==> config.mk <==
export PLATFORM = asap7
export DESIGN_NAME = reparam_sampler
export DESIGN_NICKNAME = d
export VERILOG_FILES = /design/src/rtl/reparam_pkg.sv /design/src/rtl/reparam_mul.sv /design/src/rtl/reparam_sampler.sv
export SDC_FILE = /design/constraint.sdc
export NUM_CORES = 1
export LEC_CHECK = 0
export BUFFER_PORTS_ARGS = -buffer_cell BUFx2_ASAP7_75t_R
export CAP_MARGIN = 20
export CORE_MARGIN = 2
export CORE_UTILIZATION = 35
export CORNER = TC
export CTS_CLUSTER_DIAMETER = 30
export DETAILED_ROUTE_END_ITERATION = 16
export PLACE_DENSITY = 0.58
export SLEW_MARGIN = 15
export SYNTH_ARGS = -nofsm -noshare
export SYNTH_HDL_FRONTEND = slang
export SYNTH_SLANG_ARGS = --single-unit
==> constraint.sdc <==
# times in ps, capacitances in fF
create_clock -name clk -period 1870 [get_ports clk]
set_input_delay 187 -clock clk [delete_from_list [all_inputs] [get_ports clk]]
set_output_delay 187 -clock clk [all_outputs]
set_load 5 [all_outputs]
==> src/rtl/reparam_pkg.sv <==
// Shared widths, FSM state encoding and the eps sign-magnitude conversion
// used by the reparameterisation sampler.
package reparam_pkg;

    localparam int Q_FRAC = 16;
    localparam int DATA_W = 20;
    localparam int EPS_W  = 21;
    localparam int PROD_W = 25;
    localparam int SUM_W  = 26;

    typedef enum logic [1:0] {
        IDLE = 2'd0,
        MUL  = 2'd1,
        ADD  = 2'd2,
        OUT  = 2'd3
    } state_e;

    // A negative zero maps onto plain zero.
    function automatic logic signed [EPS_W-1:0] sm_to_tc(input logic [EPS_W-1:0] sm);
        logic signed [EPS_W-1:0] mag;
        mag = {1'b0, sm[EPS_W-2:0]};
        return sm[EPS_W-1] ? -mag : mag;
    endfunction

endpackage

==> src/rtl/reparam_mul.sv <==
// Registered sigma*eps multiply, arithmetic shift by Q_FRAC (floor) and
// truncation to PROD_W; kept separate so the multiplier maps cleanly to a DSP.
module reparam_mul
    import reparam_pkg::*;
(
    input  logic                     clk,
    input  logic                     rst,
    input  logic                     en_i,
    input  logic signed [DATA_W-1:0] sigma_i,
    input  logic signed [EPS_W-1:0]  eps_i,
    output logic signed [PROD_W-1:0] prod_o
);

    localparam int FULL_W = DATA_W + EPS_W;

    logic signed [FULL_W-1:0] sigma_ext;
    logic signed [FULL_W-1:0] eps_ext;
    logic signed [FULL_W-1:0] full;
    logic signed [FULL_W-1:0] shifted;
    logic        [PROD_W-1:0] prod_d;
    logic        [PROD_W-1:0] prod_q;
    logic                     prod_hi_unused;

    assign sigma_ext = $signed({{EPS_W{sigma_i[DATA_W-1]}}, sigma_i});
    assign eps_ext   = $signed({{DATA_W{eps_i[EPS_W-1]}}, eps_i});
    assign full      = sigma_ext * eps_ext;
    assign shifted   = full >>> Q_FRAC;
    assign prod_d    = shifted[PROD_W-1:0];

    // Upper bits after the shift are pure sign copies.
    assign prod_hi_unused = ^shifted[FULL_W-1:PROD_W];

    always_ff @(posedge clk or posedge rst) begin
        if (rst) begin
            prod_q <= '0;
        end else if (en_i) begin
            prod_q <= prod_d;
        end
    end

    assign prod_o = $signed(prod_q);

endmodule

==> src/rtl/reparam_sampler.sv <==
// z = mu + sigma*eps per handshake, streamed out with index/last framing.
// Define REPARAM_SAT_EN to clamp the sum to 20 bits and raise sat_flag; else the sum wraps.
module reparam_sampler
    import reparam_pkg::*;
#(
    parameter  int LATENT_DIM = 4,
    localparam int IDX_W      = $clog2(LATENT_DIM)
) (
    input  logic                     clk,
    input  logic                     rst,
    input  logic                     in_valid,
    output logic                     in_ready,
    input  logic signed [DATA_W-1:0] mu_in,
    input  logic signed [DATA_W-1:0] sigma_in,
    input  logic        [EPS_W-1:0]  eps_in,
    output logic signed [DATA_W-1:0] z_out,
    output logic                     z_valid,
    input  logic                     z_ready,
    output logic        [IDX_W-1:0]  z_idx,
    output logic                     z_last,
    output logic                     sat_flag
);

    localparam logic [IDX_W-1:0] IDX_LAST = IDX_W'(LATENT_DIM - 1);

    state_e                    state_q, state_d;
    logic signed [DATA_W-1:0]  mu_q, sigma_q;
    logic signed [EPS_W-1:0]   eps_q;
    logic signed [PROD_W-1:0]  prod;
    logic signed [SUM_W-1:0]   sum;
    logic        [DATA_W-1:0]  z_d;
    logic        [DATA_W-1:0]  z_q;
    logic        [IDX_W-1:0]   idx_q;
    logic                      accept;
    logic                      out_hs;

    always_comb begin
        state_d = state_q;
        case (state_q)
            IDLE:    if (in_valid) state_d = MUL;
            MUL:     state_d = ADD;
            ADD:     state_d = OUT;
            OUT:     if (z_ready) state_d = in_valid ? MUL : IDLE;
            default: state_d = IDLE;
        endcase
    end

    assign in_ready = (state_q == IDLE) | ((state_q == OUT) & z_ready);
    assign z_valid  = (state_q == OUT);
    assign accept   = in_valid & in_ready;
    assign out_hs   = z_valid & z_ready;

    reparam_mul u_mul (
        .clk     (clk),
        .rst     (rst),
        .en_i    (state_q == MUL),
        .sigma_i (sigma_q),
        .eps_i   (eps_q),
        .prod_o  (prod)
    );

    assign sum = {{(SUM_W-DATA_W){mu_q[DATA_W-1]}}, mu_q}
               + {{(SUM_W-PROD_W){prod[PROD_W-1]}}, prod};

`ifdef REPARAM_SAT_EN
    localparam logic signed [SUM_W-1:0] SAT_MAX = SUM_W'((1 << (DATA_W-1)) - 1);
    localparam logic signed [SUM_W-1:0] SAT_MIN = SUM_W'(-(1 << (DATA_W-1)));

    logic ovf_hi, ovf_lo;
    logic sat_q;

    assign ovf_hi = (sum > SAT_MAX);
    assign ovf_lo = (sum < SAT_MIN);

    always_comb begin
        z_d = sum[DATA_W-1:0];
        if (ovf_hi)      z_d = {1'b0, {(DATA_W-1){1'b1}}};
        else if (ovf_lo) z_d = {1'b1, {(DATA_W-1){1'b0}}};
    end

    always_ff @(posedge clk or posedge rst) begin
        if (rst) begin
            sat_q <= 1'b0;
        end else if ((state_q == ADD) && (ovf_hi || ovf_lo)) begin
            sat_q <= 1'b1;
        end
    end

    assign sat_flag = sat_q;
`else
    logic sum_hi_unused;

    assign z_d           = sum[DATA_W-1:0];
    assign sum_hi_unused = ^sum[SUM_W-1:DATA_W];
    assign sat_flag      = 1'b0;
`endif

    always_ff @(posedge clk or posedge rst) begin
        if (rst) begin
            state_q <= IDLE;
            mu_q    <= '0;
            sigma_q <= '0;
            eps_q   <= '0;
            z_q     <= '0;
            idx_q   <= '0;
        end else begin
            state_q <= state_d;
            if (accept) begin
                mu_q    <= mu_in;
                sigma_q <= sigma_in;
                eps_q   <= sm_to_tc(eps_in);
            end
            if (state_q == ADD) begin
                z_q <= z_d;
            end
            if (out_hs) begin
                idx_q <= (idx_q == IDX_LAST) ? '0 : idx_q + IDX_W'(1);
            end
        end
    end

    assign z_out  = $signed(z_q);
    assign z_idx  = idx_q;
    assign z_last = z_valid & (idx_q == IDX_LAST);

endmodule

==> results.rst, run 1 <==
.. list-table::
   :header-rows: 1

   * - Metric
     - Value
   * - Die area
     - 1050 sq um
   * - Routability cong.
     - 0.578
   * - Count of instances resized after the clock tree is built
     - 0
   * - Average detailed-routed wire length per instance
     - 2.13 microns
   * - Post-Route Skew
     - 5.49 ps
   * - Category of the most critical setup path
     - register to register
   * - CTS clock-pin slew for the worst setup and hold paths
     - 23 ps
   * - Final setup violating endpoints
     - 0
   * - Worst EP required
     - 1916 ps
   * - Final worst path period need
     - 1046 ps
   * - Critical path data arrival time
     - between 1000 and 1500 ps
   * - Vias after detailed routing
     - 18800
   * - Headroom to the max-slew limit
     - 10.3%
   * - Flip-flop and latch count after synthesis
     - 105
   * - Library cell with the largest summed area after synthesis
     - FAx1_ASAP7_75t_R
   * - Leading register cell type out of synthesis
     - DFFASRHQNx1_ASAP7_75t_R
   * - Multi-input gate area in the final layout
     - ~200 sq um
   * - HPWL after DPL
     - 4.89 mm
   * - Leftover overflow at the end of global routing
     - 0
   * - Worst min-delay path class
     - register to register
   * - Total Routed Length
     - 6.18 mm
   * - Setup repair after global routing missed its margin
     - false
   * - Cell at the slowest stage of the critical path
     - DFFASRHQNx1_ASAP7_75t_R
   * - Worst slack at placement
     - between 800 and 900 ps
   * - Ports
     - 91
   * - Sequential cell area
     - 39.8 sq um
   * - Crit Path Max Fanout
     - 12
   * - Antenna cell count
     - 0
   * - Endpoint type of the worst setup path
     - register
   * - Synth top cells by count
     - 718 x INVx1_ASAP7_75t_R, 406 x NOR2x1_ASAP7_75t_R, 376 x FAx1_ASAP7_75t_R, 130 x BUFx2_ASAP7_75t_R, 122 x OA21x2_ASAP7_75t_R
   * - Warnings, synthesis
     - 1
   * - Fmax achieved
     - between 0.9 and 1 GHz
   * - Number of buffers created by CTS
     - 9
   * - Max cap viols
     - 0
   * - Clock tree from TritonCTS
     - built
   * - Worst slew pin tran
     - between 200 and 300 ps
   * - Final Cycle Share
     - 56.0%
   * - Setup bufs post-CTS
     - 0
   * - Top-area cell type share of the netlist area
     - roughly 27%
   * - Share of layout cells above drive strength 1
     - 25.1%
   * - Library cell with the highest instance count after synthesis
     - INVx1_ASAP7_75t_R
   * - Number of remaining DRC errors
     - 0
   * - Critical path's largest stage delay
     - about 110 ps
   * - Mean instance size in the synthesized netlist
     - approximately 0.11 sq um
   * - Cell count after synthesis
     - 2521
   * - Via count of the first global-routing pass
     - 18400
   * - Drt first pass iters
     - 5
   * - Fin worst setup slack
     - 824 ps
   * - Number of inserted filler cells in the final layout
     - 3931
   * - Wire length of the first global-routing pass
     - 9.93 mm
   * - Number of buffers on the longest clock path
     - 2
   * - Startpoint kind of the worst setup timing path
     - register
   * - Drt initial violations
     - 464
   * - Die height
     - 32.5 microns
   * - Total routing usage reported by global routing
     - 7.35%
   * - Sequential cell area fraction in the yosys report
     - 14.0%
   * - Ys async rst share
     - 100%
   * - Unique cell type count in the Yosys netlist
     - 36
   * - Final number of max-transition violations
     - 0
   * - Core area
     - 796 sq um
   * - Root buffer cell
     - BUFx8_ASAP7_75t_R
   * - Main area contributors after synthesis
     - FAx1_ASAP7_75t_R 27%, DFFASRHQNx1_ASAP7_75t_R 14%, NOR2x1_ASAP7_75t_R 13%
   * - H-tree levels
     - 3
   * - Count of nets left with antenna violations after detail routing
     - 0
   * - Number of hold violations in the final report
     - 0
   * - Pin count of the biggest net entering global routing
     - between 70 and 80
   * - Result of the run
     - completed
   * - Num Clock Sinks
     - 105
   * - Port bufs
     - 89
   * - Most common cell type on the critical path
     - FAx1_ASAP7_75t_R
   * - Layout overhead on the synthesized area
     - 5.53%
   * - Total negative slack for setup checks
     - 0 ps
   * - Std cell rows
     - 104
   * - Die W
     - about 32 microns
   * - Starting density of the core
     - 35.6%
   * - Total number of nets in the final design
     - 3073
   * - Ratio of routed vias to standard cells
     - between 6 and 7
   * - Area of the mapped netlist
     - 283 sq um
   * - Clock network latency to the later pin of the worst-skew pair
     - 63 ps
   * - Post-CTS Hold Fix Bufs
     - 0
-- cells in the final DEF (no fill, tap or decap), drive strengths merged, types with 2 or more instances in the layout --
| cell | netlist | final |
|---|---|---|
| AND2 | 44 | 44 |
| AND3 | 24 | 24 |
| AND4 | 3 | 3 |
| AND5 | 3 | 3 |
| AO21 | 55 | 55 |
| AO32 | 4 | 4 |
| AOI21 | 9 | 9 |
| BUF | 134 | 139 |
| CKINVDC | 0 | 4 |
| DFFASRHQN | 105 | 105 |
| FA | 376 | 376 |
| INV | 718 | 721 |
| MAJ | 72 | 72 |
| NAND2 | 107 | 107 |
| NOR2 | 406 | 406 |
| OA21 | 122 | 122 |
| OA211 | 8 | 8 |
| OAI21 | 12 | 12 |
| OR2 | 65 | 65 |
| OR3 | 35 | 35 |
| OR4 | 6 | 6 |
| OR5 | 2 | 2 |
| TIEHI | 1 | 105 |
| XNOR2 | 120 | 120 |
| XOR2 | 82 | 82 |
-- flip-flops by register name, summed over array words and instances (netlist names) --
name,count
z_out,20
state_q,2
u_mul.prod_o,20
mu_q,20
eps_q,21
z_idx,2
sigma_q,20
-- layout make-up --
type	count	share of cell area, %
Tie cell	106	1.55
Timing Repair Buffer	130	3.39
Clock inverter	7	0.565
Inverter	718	10.5
Clock buffer	9	0.526
Multi-Input combinational cell	1562	67.6
Sequential cell	105	13.3
Tap cell	261	2.54
-- per-layer routing --
metal  vias to the layer above  wire length [microns]  global-route usage, %
M1                        6488                      -                      -
M2                       11100                   2380                   18.4
M3                        1146                   2950                   14.3
M4                          93                    747                   2.29
M5                           0                     96                  0.858
M6                           0                      0                      0
M7                           -                      0                 0.0106
-- worst paths after layout --
check	startpoint	endpoint	slack [ps]	cells after the start
min in group asynchronous	rst	z_out[3]	160	2
max in group asynchronous	rst	eps_q[13]	1538	3
worst min-delay path	z_out[5]	z_out[5]	58	1
worst max register to register	eps_q[8]	u_mul.prod_o[5]	824	26
worst min register to register	z_out[5]	z_out[5]	58	1
worst max-delay path	eps_q[8]	u_mul.prod_o[5]	824	26
-- worst max-delay path: cells and delay by family, from the launching register on --
family	cells	cell delay, ps
fa+ha+maj	9	454
buf+inv	7	182
compound gates	4	127
simple gates	5	121
flops	1	112
xor+xnor	1	29
-- stage by stage --
stage | std cells | hold WS [ps] | area, sq um | util (%)
2_1_floorplan | 2625 | 56.1 | 288 | -
5_1_grt | 2898 | 59.9 | 299 | 37.6
3_5_place_dp | 2882 | 58.6 | 296 | 37.2
6_report | 2898 | 58.3 | 299 | 37.6
4_1_cts | 2898 | 57.9 | 299 | 37.6
3_3_place_gp | 2882 | 58.5 | 296 | 37.2
-- logic make-up (layout without fill, tap and decap cells) --
kind of cell             count (synthesis)  after routing  share of synthesized area [%]
AO/OA/AOI/OAI                          216            216                           7.88
XOR/XNOR                               202            202                           11.4
AND/OR/NAND/NOR                        696            696                           21.6
buffers and inverters                  852            864                           14.6
adder cells (fa/ha/maj)                448            448                           30.4
other                                    2            106                         0.0309
flip-flops                             105            105                           14.0
Power of run 1 is left out: the tool's default activity adds up to more than one toggle a clock period on the data nets, which glitch-free logic cannot reach.
==> run 2, diff against run 1 <==
==> constraint.sdc (replaced) <==
# times in ps, capacitances in fF
create_clock -name clk -period 980 [get_ports clk]
set_input_delay 98 -clock clk [delete_from_list [all_inputs] [get_ports clk]]
set_output_delay 98 -clock clk [all_outputs]
set_load 5 [all_outputs]
==> results.rst, run 2 (synthesized netlist as in run 1, its figures left out) <==
.. list-table::
   :header-rows: 1

   * - Metric
     - Value
   * - Via count of the first global-routing pass
     - 18400
   * - Starting density of the core
     - 35.6%
   * - Setup repair after global routing missed its margin
     - true
   * - Number of buffers on the longest clock path
     - 2
   * - Fmax achieved
     - about 1.0 GHz
   * - Core area
     - 796 sq um
   * - Routability cong.
     - 0.577
   * - Number of remaining DRC errors
     - 0
   * - Worst EP required
     - 1025 ps
   * - Vias after detailed routing
     - around 19000
   * - Total Routed Length
     - 6.27 mm
   * - Critical path's largest stage delay
     - 86 ps
   * - Post-Route Skew
     - 4.25 ps
   * - Port bufs
     - 89
   * - Worst path bufs/invs
     - 8
   * - Num Clock Sinks
     - about 110
   * - Clock network latency to the later pin of the worst-skew pair
     - a little over 60 ps
   * - Total number of nets in the final design
     - about 3100
   * - Result of the run
     - completed
   * - Drt initial violations
     - 565
   * - Final worst path period need
     - 953 ps
   * - Number of inserted filler cells in the final layout
     - 4066
   * - Total routing usage reported by global routing
     - 7.40%
   * - Max cap viols
     - 0
   * - Worst slack at placement
     - approximately 16 ps
   * - Worst-case hold slack
     - 56.0 ps
   * - Pin count of the biggest net entering global routing
     - 57
   * - HPWL after DPL
     - 5.21 mm
   * - Endpoint type of the worst setup path
     - register
   * - Crit Path Max Fanout
     - 23
   * - Average detailed-routed wire length per instance
     - roughly 2.1 microns
   * - Most common library cell in the layout ignoring fill and taps
     - INVx1_ASAP7_75t_R
   * - Highest-count cells in the layout ignoring fill and taps
     - 715 x INVx1_ASAP7_75t_R, 406 x NOR2x1_ASAP7_75t_R, 376 x FAx1_ASAP7_75t_R, 122 x OA21x2_ASAP7_75t_R, 117 x XNOR2x2_ASAP7_75t_R
   * - Kind of cell with the highest combined delay on the critical path
     - adder cells
   * - Clock tree from TritonCTS
     - built
   * - Post-CTS Hold Fix Bufs
     - 0
   * - Cell at the slowest stage of the critical path
     - DFFASRHQNx1_ASAP7_75t_R
   * - Die area
     - around 1100 sq um
   * - Register name with the most flops
     - eps_q
   * - Startpoint kind of the worst setup timing path
     - register
   * - Root buffer cell
     - BUFx8_ASAP7_75t_R
   * - CTS clock-pin slew for the worst setup and hold paths
     - 24 ps
   * - Wire length of the first global-routing pass
     - 9.98 mm
   * - Headroom to the max-slew limit
     - 37.4%
   * - Category of the most critical setup path
     - register to register
   * - Antenna cell count
     - 0
   * - Drt first pass iters
     - 4
   * - Flip-flop count of the largest register, all copies and words added
     - 21
   * - Ratio of routed vias to standard cells
     - about 6.4
   * - Number of buffers created by CTS
     - 9
   * - Final setup violating endpoints
     - 0
   * - Die height
     - 32.5 microns
   * - Worst min-delay path class
     - primary input to register
   * - Std cell rows
     - 104
   * - H-tree levels
     - 3
   * - Leftover overflow at the end of global routing
     - 0
   * - Layout overhead on the synthesized area
     - 8.37%
   * - Number of hold violations in the final report
     - 0
   * - Critical path data arrival time
     - 999 ps
   * - Fin worst setup slack
     - 26.5 ps
   * - Worst slew pin tran
     - roughly 200 ps
   * - Final number of max-transition violations
     - 0
   * - Ports
     - 91
   * - Count of nets left with antenna violations after detail routing
     - 0
   * - Die W
     - 32.5 microns
   * - Share of layout cells above drive strength 1
     - 27.2%
   * - Final Cycle Share
     - between 90% and 100%
[run 2: what timing repair did]
action / 4_1_cts / 5_1_grt
setup endpoints to repair: 0 / 16
gates resized for setup: 0 / 2
setup buffers: 0 / 26
[run 2: worst paths after layout]
check / cells past startpoint / to / startpoint / slack (ps)
worst max-delay path: 27 / u_mul.prod_o[18] / eps_q[20] / 27
worst min-delay path: 2 / mu_q[15] / mu_in[15] / 56
worst max register to register: 27 / u_mul.prod_o[18] / eps_q[20] / 27
worst min register to register: 1 / z_out[9] / z_out[9] / 58
max in group asynchronous: 3 / eps_q[5] / rst / 779
min in group asynchronous: 2 / z_out[4] / rst / 67
[run 2: routing by layer]
layer | track usage (%) | vias up | wire [microns]
M1 | - | 6634 | -
M2 | 18.5 | 11300 | 2440
M3 | 14.5 | 1122 | 3030
M4 | 2.13 | 66 | 718
M5 | 0.835 | 0 | 88
M6 | 0 | 0 | 0
M7 | 0 | - | 0
[run 2: metrics by stage]
step,cell area [sq um],TNS (ps),std cells,util (%)
2_1_floorplan,288,0,2625,-
3_3_place_gp,302,0,2931,37.9
3_5_place_dp,302,0,2931,37.9
4_1_cts,305,0,2947,38.3
5_1_grt,307,-2.88,2973,38.6
6_report,307,0,2973,38.6
[run 2: layout make-up]
| class | instances | area (sq um) | area share [%] |
|---|---|---|---|
| flip-flops and latches | 105 | 39.8 | 13.0 |
| well taps | 261 | 7.61 | 2.48 |
| tie cells | 106 | 4.64 | 1.51 |
| clock buffers | 10 | 1.65 | 0.536 |
| multi-input cells | 1562 | 202 | 65.8 |
| inverters | 718 | 31.5 | 10.2 |
| repair buffers | 205 | 18.7 | 6.08 |
| clock inverters | 6 | 1.09 | 0.356 |
Power of run 2 is left out for the same reason.
==> run 3, diff against run 2 <==
--- a/config.mk
+++ b/config.mk
@@ -8,11 +8,11 @@
 export BUFFER_PORTS_ARGS = -buffer_cell BUFx2_ASAP7_75t_R
 export CAP_MARGIN = 20
 export CORE_MARGIN = 2
-export CORE_UTILIZATION = 35
+export CORE_UTILIZATION = 43
 export CORNER = TC
 export CTS_CLUSTER_DIAMETER = 30
 export DETAILED_ROUTE_END_ITERATION = 16
-export PLACE_DENSITY = 0.58
+export PLACE_DENSITY = 0.67
 export SLEW_MARGIN = 15
 export SYNTH_ARGS = -nofsm -noshare
 export SYNTH_HDL_FRONTEND = slang
==> results.rst, run 3 (synthesized netlist as in run 1, its figures left out) <==
.. list-table::
   :header-rows: 1

   * - Metric
     - Value
   * - Flip-flop count of the largest register, all copies and words added
     - 21
   * - Final number of max-transition violations
     - 0
   * - Crit Path Max Fanout
     - 11
   * - Num Clock Sinks
     - 105
   * - Pin count of the biggest net entering global routing
     - between 100 and 150
   * - Total number of nets in the final design
     - 3160
   * - Post-Route Skew
     - 5.96 ps
   * - Core area
     - 650 sq um
   * - Number of buffers created by CTS
     - 9
   * - Final setup violating endpoints
     - 0
   * - Ports
     - 91
   * - Layout overhead on the synthesized area
     - 8.66%
   * - Critical path data arrival time
     - just under 1000 ps
   * - Leftover overflow at the end of global routing
     - 0
   * - Share of layout cells above drive strength 1
     - 27.5%
   * - Number of inserted filler cells in the final layout
     - 3370
   * - Worst min-delay path class
     - primary input to register
   * - Die area
     - approximately 880 sq um
   * - Starting density of the core
     - 43.6%
   * - HPWL after DPL
     - 4.99 mm
   * - Root buffer cell
     - BUFx8_ASAP7_75t_R
   * - Endpoint type of the worst setup path
     - register
   * - Ratio of routed vias to standard cells
     - 6.51
   * - Drt initial violations
     - 514
   * - Total Routed Length
     - ~6.0 mm
   * - Setup repair after global routing missed its margin
     - false
   * - Wire length of the first global-routing pass
     - 9.73 mm
   * - Clock network latency to the later pin of the worst-skew pair
     - 64 ps
   * - Category of the most critical setup path
     - register to register
   * - Final Cycle Share
     - 96.0%
   * - Total negative slack for setup checks
     - 0 ps
   * - Fmax achieved
     - 1.06 GHz
   * - Post-CTS Hold Fix Bufs
     - 0
   * - Number of hold violations in the final report
     - 0
   * - Clock tree from TritonCTS
     - built
   * - Sequential cell area
     - 39.8 sq um
   * - Routability cong.
     - just under 0.6
   * - Count of nets left with antenna violations after detail routing
     - 0
   * - Port bufs
     - 89
   * - Register name with the most flops
     - eps_q
   * - Worst slew pin tran
     - 228 ps
   * - Vias after detailed routing
     - 19300
   * - Most common library cell in the layout ignoring fill and taps
     - INVx1_ASAP7_75t_R
   * - Total routing usage reported by global routing
     - 8.36%
   * - Highest-count cells in the layout ignoring fill and taps
     - 716 x INVx1_ASAP7_75t_R, 406 x NOR2x1_ASAP7_75t_R, 376 x FAx1_ASAP7_75t_R, 122 x OA21x2_ASAP7_75t_R, 117 x XNOR2x2_ASAP7_75t_R
   * - Drt first pass iters
     - 7
   * - Die W
     - 29.7 microns
   * - Startpoint kind of the worst setup timing path
     - register
   * - Via count of the first global-routing pass
     - 18600
   * - Headroom to the max-slew limit
     - 28.7%
   * - Result of the run
     - completed
   * - Number of buffers on the longest clock path
     - 2
   * - Max cap viols
     - 0
   * - Antenna cell count
     - 0
   * - H-tree levels
     - 3
   * - Std cell rows
     - 94
   * - Die height
     - 29.7 microns
   * - Final worst path period need
     - around 940 ps
   * - CTS clock-pin slew for the worst setup and hold paths
     - 23 ps
   * - Average detailed-routed wire length per instance
     - 2.01 microns
   * - Worst EP required
     - 1026 ps
   * - Multi-input gate area in the final layout
     - 202 sq um
   * - Number of remaining DRC errors
     - 0
==> run 3: changes by cell type in the layout (fill, tap and decap cells not counted), sizes merged <==
cell     change
CKINVDC      +1
BUF         +12
INV          -1
==> run 3: layer usage <==
metal	vias up	track usage, %	wire length [microns]
M7	-	0	0
M5	0	0.904	80
M4	77	2.46	793
M3	1322	16.9	2980
M2	11200	20.4	2110
M1	6659	-	-
M6	0	0	0
==> run 3: path summary, 6_finish.rpt <==
kind | start | end | slack [ps] | cells after the start
worst max-delay path | eps_q[0] | u_mul.prod_o[17] | 39 | 21
worst min-delay path | sigma_in[11] | sigma_q[11] | 54 | 2
worst max register to register | eps_q[0] | u_mul.prod_o[17] | 39 | 21
worst min register to register | z_out[8] | z_out[8] | 58 | 1
max in group asynchronous | rst | sigma_q[14] | 830 | 3
min in group asynchronous | rst | z_idx[1] | 75 | 3
==> run 3: layout make-up <==
class | count | area share, %
multi-input cells | 1562 | 65.7
flip-flops and latches | 105 | 12.9
inverters | 718 | 10.2
repair buffers | 217 | 6.47
well taps | 236 | 2.23
tie cells | 106 | 1.51
clock buffers | 10 | 0.568
clock inverters | 6 | 0.421
==> run 3: worst max-delay path, stage by stage, from the launching register on <==
cell and delay, ps:
DFFASRHQNx1_ASAP7_75t_R 111, BUFx3_ASAP7_75t_R 42, NOR2x1_ASAP7_75t_R 16, FAx1_ASAP7_75t_R 69, OR2x2_ASAP7_75t_R 37, INVx1_ASAP7_75t_R 17, FAx1_ASAP7_75t_R 75, XOR2x2_ASAP7_75t_R 48
FAx1_ASAP7_75t_R 42, INVx1_ASAP7_75t_R 20, FAx1_ASAP7_75t_R 69, FAx1_ASAP7_75t_R 98, NAND2x1_ASAP7_75t_R 40, AND3x1_ASAP7_75t_R 34, AND3x1_ASAP7_75t_R 26, OA21x2_ASAP7_75t_R 23
OA21x2_ASAP7_75t_R 21, AO21x1_ASAP7_75t_R 28, AO32x1_ASAP7_75t_R 36, AO21x1_ASAP7_75t_R 22, XOR2x2_ASAP7_75t_R 23, OA21x2_ASAP7_75t_R 20
==> run 3: stage by stage <==
step / setup WS [ps] / instance area, sq um / util (%) / hold WS, ps / cells
2_1_floorplan: 18.4 / 288 / - / 56.1 / 2625
3_3_place_gp: 28.4 / 301 / 46.3 / 58.2 / 2904
3_5_place_dp: 19.5 / 301 / 46.3 / 59.1 / 2904
4_1_cts: 13.9 / 304 / 46.8 / 50.3 / 2920
5_1_grt: 0.349 / 308 / 47.4 / 48.1 / 2960
6_report: 39.1 / 308 / 47.4 / 54.4 / 2960
==> run 3: what timing repair did <==
| item | CTS | global route |
|---|---|---|
| endpoints found under the hold margin | 0 | 0 |
| setup buffers | 0 | 39 |
| gates resized for setup | 0 | 2 |
| setup endpoints to repair | 0 | 12 |
Power of run 3 is left out for the same reason.
